--- src/rtl/ipsum_fifo_ctrl.sv ---
// ipsum_fifo_ctrl
// Read-side FIFO controller for the token engine. It fetches a programmed
// number of 16-bit input partial sums from the GLB through the shared arbiter
// and pushes them into the ipsum FIFO, which the PE array drains.
// Each GLB read is halfword addressed, and the matching 16-bit lane is taken
// from the returned 32-bit word. Arbiter occupancy is bounded by a burst limit.
// A read is only requested with at least two free FIFO slots, and at most one
// read is in flight, so the FIFO cannot overflow.

module ipsum_fifo_ctrl #(
    parameter int BURST_MAX = 4
) (
    input  logic        clk,
    input  logic        rst_n,
    input  logic        ipsum_fifo_reset_i,
    input  logic        ipsum_need_pop_i,
    input  logic [31:0] ipsum_pop_num_i,
    input  logic [31:0] ipsum_glb_base_addr_i,
    input  logic        ipsum_fifo_pop_mask_i,
    input  logic        pe_array_move_i,
    input  logic        ipsum_permit_push_i,
    input  logic [31:0] ipsum_glb_read_data_i,
    input  logic        ipsum_fifo_full_i,
    input  logic        ipsum_fifo_almost_full_i,
    input  logic        ipsum_fifo_empty_i,
    output logic        ipsum_read_req_o,
    output logic [31:0] ipsum_glb_read_addr_o,
    output logic        ipsum_fifo_push_o,
    output logic [15:0] ipsum_fifo_push_data_o,
    output logic        ipsum_fifo_pop_o,
    output logic        ipsum_fifo_done_o
);

    localparam int BW = $clog2(BURST_MAX + 1);
    localparam logic [BW-1:0] BURST_LIM = BW'(BURST_MAX);

    typedef enum logic [1:0] {
        IDLE = 2'd0,
        READ = 2'd1,
        DONE = 2'd2
    } state_t;

    state_t          state;
    logic [31:0]     num_q;
    logic [31:0]     issue_cnt;
    logic [31:0]     push_cnt;
    logic [BW-1:0]   burst_cnt;
    logic            inflight;
    logic            half_sel;
    logic            grant;
    logic            last_push;

    // The read address walks forward one halfword per accepted grant.
    assign ipsum_glb_read_addr_o = ipsum_glb_base_addr_i + {issue_cnt[30:0], 1'b0};

    // Request only while elements remain, the FIFO has at least two free slots,
    // and the burst budget is not exhausted. A soft reset also suppresses requests.
    assign ipsum_read_req_o = (state == READ) && (issue_cnt < num_q)
                              && !ipsum_fifo_almost_full_i
                              && (burst_cnt < BURST_LIM)
                              && !ipsum_fifo_reset_i;

    // A grant counts only when a request was actually outstanding.
    assign grant = ipsum_permit_push_i && ipsum_read_req_o;

    // Data returns one cycle after the grant. A soft reset in that cycle discards the data.
    assign ipsum_fifo_push_o      = inflight && !ipsum_fifo_reset_i;
    assign ipsum_fifo_push_data_o = !ipsum_fifo_push_o ? 16'h0 :
                                    (half_sel ? ipsum_glb_read_data_i[31:16]
                                              : ipsum_glb_read_data_i[15:0]);
    assign last_push = ipsum_fifo_push_o && (push_cnt == num_q - 32'd1);

    assign ipsum_fifo_pop_o  = ipsum_fifo_pop_mask_i && pe_array_move_i && !ipsum_fifo_empty_i;
    assign ipsum_fifo_done_o = (state == DONE);

    // Control FSM: latch the element count at start, and finish on the final push.
    always_ff @(posedge clk or negedge rst_n) begin
        if (!rst_n) begin
            state <= IDLE;
            num_q <= 32'd0;
        end else if (ipsum_fifo_reset_i) begin
            state <= IDLE;
            num_q <= 32'd0;
        end else begin
            case (state)
                IDLE: begin
                    if (ipsum_need_pop_i) begin
                        num_q <= ipsum_pop_num_i;
                        state <= (ipsum_pop_num_i == 32'd0) ? DONE : READ;
                    end
                end
                READ: begin
                    if (last_push) begin
                        state <= DONE;
                    end
                end
                DONE: begin
                    state <= DONE;
                end
                default: begin
                    state <= IDLE;
                end
            endcase
        end
    end

    // Issue and push counters track progress through the element list.
    always_ff @(posedge clk or negedge rst_n) begin
        if (!rst_n) begin
            issue_cnt <= 32'd0;
            push_cnt  <= 32'd0;
        end else if (ipsum_fifo_reset_i) begin
            issue_cnt <= 32'd0;
            push_cnt  <= 32'd0;
        end else begin
            if (grant) begin
                issue_cnt <= issue_cnt + 32'd1;
            end
            if (ipsum_fifo_push_o) begin
                push_cnt <= push_cnt + 32'd1;
            end
        end
    end

    // Burst counter: counts consecutive grants and clears on any idle request cycle.
    always_ff @(posedge clk or negedge rst_n) begin
        if (!rst_n) begin
            burst_cnt <= '0;
        end else if (ipsum_fifo_reset_i || !ipsum_read_req_o) begin
            burst_cnt <= '0;
        end else if (grant) begin
            burst_cnt <= burst_cnt + BW'(1);
        end
    end

    // Remember that a read is outstanding and which halfword lane it targets.
    always_ff @(posedge clk or negedge rst_n) begin
        if (!rst_n) begin
            inflight <= 1'b0;
            half_sel <= 1'b0;
        end else if (ipsum_fifo_reset_i) begin
            inflight <= 1'b0;
            half_sel <= 1'b0;
        end else begin
            inflight <= grant;
            if (grant) begin
                half_sel <= ipsum_glb_read_addr_o[1];
            end
        end
    end

    // Pushing into a full FIFO means the free-slot guard was violated upstream.
    a_no_push_when_full: assert property (@(posedge clk) disable iff (!rst_n)
        !(ipsum_fifo_push_o && ipsum_fifo_full_i));

endmodule
--- config.mk ---
export PLATFORM = asap7
export DESIGN_NAME = ipsum_fifo_ctrl
export DESIGN_NICKNAME = d
export VERILOG_FILES = /design/src/rtl/ipsum_fifo_ctrl.sv
export SDC_FILE = /design/constraint.sdc
export NUM_CORES = 1
export LEC_CHECK = 0
export BUFFER_PORTS_ARGS = -buffer_cell BUFx3_ASAP7_75t_R
export CORE_ASPECT_RATIO = 0.9
export CORE_MARGIN = 1
export CORE_UTILIZATION = 60
export CORNER = TC
export CTS_BUF_LIST = BUFx8_ASAP7_75t_R
export CTS_CLUSTER_DIAMETER = 5
export CTS_CLUSTER_SIZE = 40
export DETAILED_ROUTE_END_ITERATION = 12
export PLACE_DENSITY = 0.85
export RECOVER_POWER = 25
export SKIP_CTS_REPAIR_TIMING = 1
export SLEW_MARGIN = 15
export SYNTH_ARGS = -nofsm -noshare
export SYNTH_HDL_FRONTEND = slang
export SYNTH_SLANG_ARGS = --single-unit
--- constraint.sdc ---
# times in ps, capacitances in fF
create_clock -name clk -period 570 [get_ports clk]
set_input_delay 85.5 -clock clk [delete_from_list [all_inputs] [get_ports clk]]
set_output_delay 85.5 -clock clk [all_outputs]
set_load 1 [all_outputs]
==> reports/summary.txt <==
status = finished, violations left
sequential area share after synthesis = 30.3%
Syn Std Cell Area = 129 µm²
Simple-Gate Fraction of Synth Area = 24.3%
diode count = 0
starting density of the core = 60.9%
Cell variety after synth = 37
clock sink total = 103
crit end category = output port
reg2reg start = issue_cnt[22]$_DFFE_PN0P_
top cells by count, synth = 103 x DFFASRHQNx1, 91 x INVx1, 89 x XNOR2x2
Yosys top cell area share = 30.3%
fin crit share = 96.7%
# setup viols final = 0
most area-consuming cells after synthesis = DFFASRHQNx1 30%, XNOR2x2 11%, AND2x2 5.4%, AO22x1 5.3%, AND3x1 5.0%
CTS tree = built
Final nets = 1306
post-synthesis adder-cell area fraction = 2.50%
crit path DAT = 465 ps
total of max-cap violations = 0
Layout Cells excl Fill = 1306
Combinational Power Share = 31.7%
hold path endpoint = num_q[29]$_DFFE_PN0P_
WHS Path Cells = 2
worst-skew pair later-pin latency = 58 ps
violated checks = max-slew violations
Pwr per Cell Area = 2790 nW/µm²
vias per cell = 7.88
Crit Path Category = flop to output port
vias in the first global route = 9077
Static Leak = 122 nW
routability cong. = 0.611
max_slew headroom = -65.2%
Syn Inst Count = 962
R2R cell count = 10
Crit path top cell by count = INVx1
Worst-Margin Slew = 529 ps
Hold Path Class = primary input to flop
commonest register cell after synthesis = DFFASRHQNx1
H-tree lvl count = 3
share of cells above drive strength 1 = 41.4%
worst hold start = ipsum_pop_num_i[29]
die width = 17.5 µm
Syn Area/Cell = 0.134 µm²
worst vdd ir = 1540 µV
switching pwr = 0.156 mW
Critical Path, Cell by Cell = INVx1 -> AND2x2 -> FAx1 -> INVx1 -> MAJx2 -> AO221x1 -> NAND2x1 -> OA211x2 -> OA31x2 -> OAI21x1 -> AO21x1 -> XOR2x2 -> BUFx3
Critical path buffers and inverters = 3
reg-to-reg slack, setup = 45 ps
CP max-delay cell = DFFASRHQNx1
Worst path max stage delay = 68 ps
DRC viols = 0
Synth warnings = 1
post-synthesis compound-gate area fraction = 22.0%
Clk pwr share = 35.2%
Pins Over Slew Limit = 104
Total GRT Usage = 11.8%
crit-path max FO = 3
Sequential Power Share = 33.1%
die height = 15.9 µm
Async SR Flop Fraction = 100%
Worst EP required = 485 ps
internal power = 0.264 mW
DPL Wire Length = 2170 µm
CTS Buf Count = 9
synth-to-layout area growth = 16.9%
die area = 278 µm²
Port Buffer Count = 154
Ports = 158
dominant cell type by area after synthesis = DFFASRHQNx1
Via Count = 10288
Iteration-0 DRC Markers = 257
fin crit period = 551 ps
first-pass GRT wire length = 4270 µm
main combinational cell family by area after synthesis = simple AND/OR/NAND/NOR gates
Post-DRT Antenna Nets = 0
XOR/XNOR Fraction of Synth Area = 15.5%
Placed Cells = 1285
Avg WL per Cell = 2.12 µm
Total Wirelength = 2770 µm
Reg-to-Reg End = issue_cnt[0]$_DFFE_PN0P_
Final Hold Viols = 0
clk buf depth = 2
sw frac = 37.1%
largest net degree at the start of global routing = 104
Worst Setup Start Kind = flop
row cnt = 51
GRT Residual Overflow = 0
CP top delay family = compound AO/OA/AOI/OAI gates
RSZ-0062 raised after global routing = no
clk_skew = 5.15 ps
Clock transition at path regs = 23 ps
CTS root buf = BUFx8
core region area = 212 µm²
1st-pass router iterations = 4
Fmax = 1810 MHz
final hold slack = 45.6 ps
most common cell in the netlist = DFFASRHQNx1
Yosys reg bits = 103
## worst max-delay path by stage
stage | end | slack [ps] | start | depth (start not counted)
6_report | ipsum_glb_read_addr_o[25] | 19 | issue_cnt[0]$_DFFE_PN0P_ | 13
5_1_grt | ipsum_glb_read_addr_o[31] | 1 | issue_cnt[0]$_DFFE_PN0P_ | 13
4_1_cts | ipsum_glb_read_addr_o[25] | -2 | issue_cnt[0]$_DFFE_PN0P_ | 13
3_5_place_dp | issue_cnt[4]$_DFFE_PN0P_ | 56 | issue_cnt[22]$_DFFE_PN0P_ | 10
3_3_place_gp | issue_cnt[0]$_DFFE_PN0P_ | 61 | issue_cnt[22]$_DFFE_PN0P_ | 10
2_1_floorplan | ipsum_glb_read_addr_o[25] | 106 | issue_cnt[0]$_DFFE_PN0P_ | 12
## registers in the layout (all words and copies together) (netlist names)
| name | cells |
|---|---|
| half_sel | 1 |
| state | 2 |
| push_cnt | 32 |
| inflight | 1 |
| burst_cnt | 3 |
| num_q | 32 |
| issue_cnt | 32 |
## per-stage QoR
| step | setup slack, ps | cell area (µm²) | TNS [ps] | util [%] | total power, mW |
|---|---|---|---|---|---|
| CTS | -2.14 | 150 | -4.65 | 71.0 | 0.419 |
| floorplan | 106 | 133 | 0 | - | 0.236 |
| detailed placement | 56.4 | 147 | 0 | 69.6 | 0.275 |
| global route | 1.24 | 151 | 0 | 71.1 | 0.433 |
| finish | 19.0 | 151 | 0 | 71.1 | 0.420 |
| global placement | 61.0 | 147 | 0 | 69.6 | 0.273 |
## power groups by stage
stage               clock network, mW  registers, mW  logic [mW]
floorplan                           0          0.137      0.0988
global placement                    0          0.142       0.131
detailed placement                  0          0.143       0.132
CTS                             0.148          0.139       0.133
global route                    0.155          0.139       0.138
finish                          0.148          0.139       0.133
## layout make-up
class | instances | area, µm²
Tap cell | 102 | 2.97
Tie cell | 103 | 4.51
Clock buffer | 9 | 1.57
Sequential cell | 103 | 39.0
Fill cell | 1126 | 61.2
Multi-Input combinational cell | 726 | 82.9
Clock inverter | 7 | 1.41
Inverter | 93 | 4.11
Timing Repair Buffer | 163 | 14.2
## placed cells by master (no fill, tap or decap), types with 2 or more instances in the layout
master	n
MAJx2	23
AND5x1	14
OR3x1	34
AND4x1	17
OA21x2	19
XNOR2x2	89
INVx1	90
AND3x1	73
OR5x1	13
AO22x1	52
AO32x1	4
INVx4	2
AOI22x1	3
OAI21x1	27
OR4x1	16
NOR3x1	8
AOI211x1	6
OR2x2	23
NAND2x1	35
TIEHIx1	103
BUFx3	161
INVx2	3
OA211x2	44
XOR2x2	36
AOI221x1	3
AOI21x1	16
AND2x2	79
AO21x1	54
DFFASRHQNx1	103
BUFx8	9
NOR2x1	21
AO221x1	11
CKINVDCx6p67	2
BUFx2	2
## logic make-up (layout without fill, tap and decap cells)
group | count (synthesis) | count (layout)
fa+ha+maj | 24 | 24
flops | 103 | 103
simple gates | 335 | 335
xor+xnor | 125 | 125
buf+inv | 132 | 272
other cells | 1 | 103
compound gates | 242 | 242
## metal layers
| metal | routed length, µm | share of wire [%] | track usage (%) |
|---|---|---|---|
| M2 | 1010 | 36 | 29.0 |
| M3 | 1280 | 46 | 22.8 |
| M4 | 356 | 13 | 2.11 |
| M5 | 115 | 4.2 | 3.73 |
| M6 | 0 | 0 | 0 |
| M7 | 0 | 0 | 0 |
No activity file was read; power rests on OpenSTA's default activity.
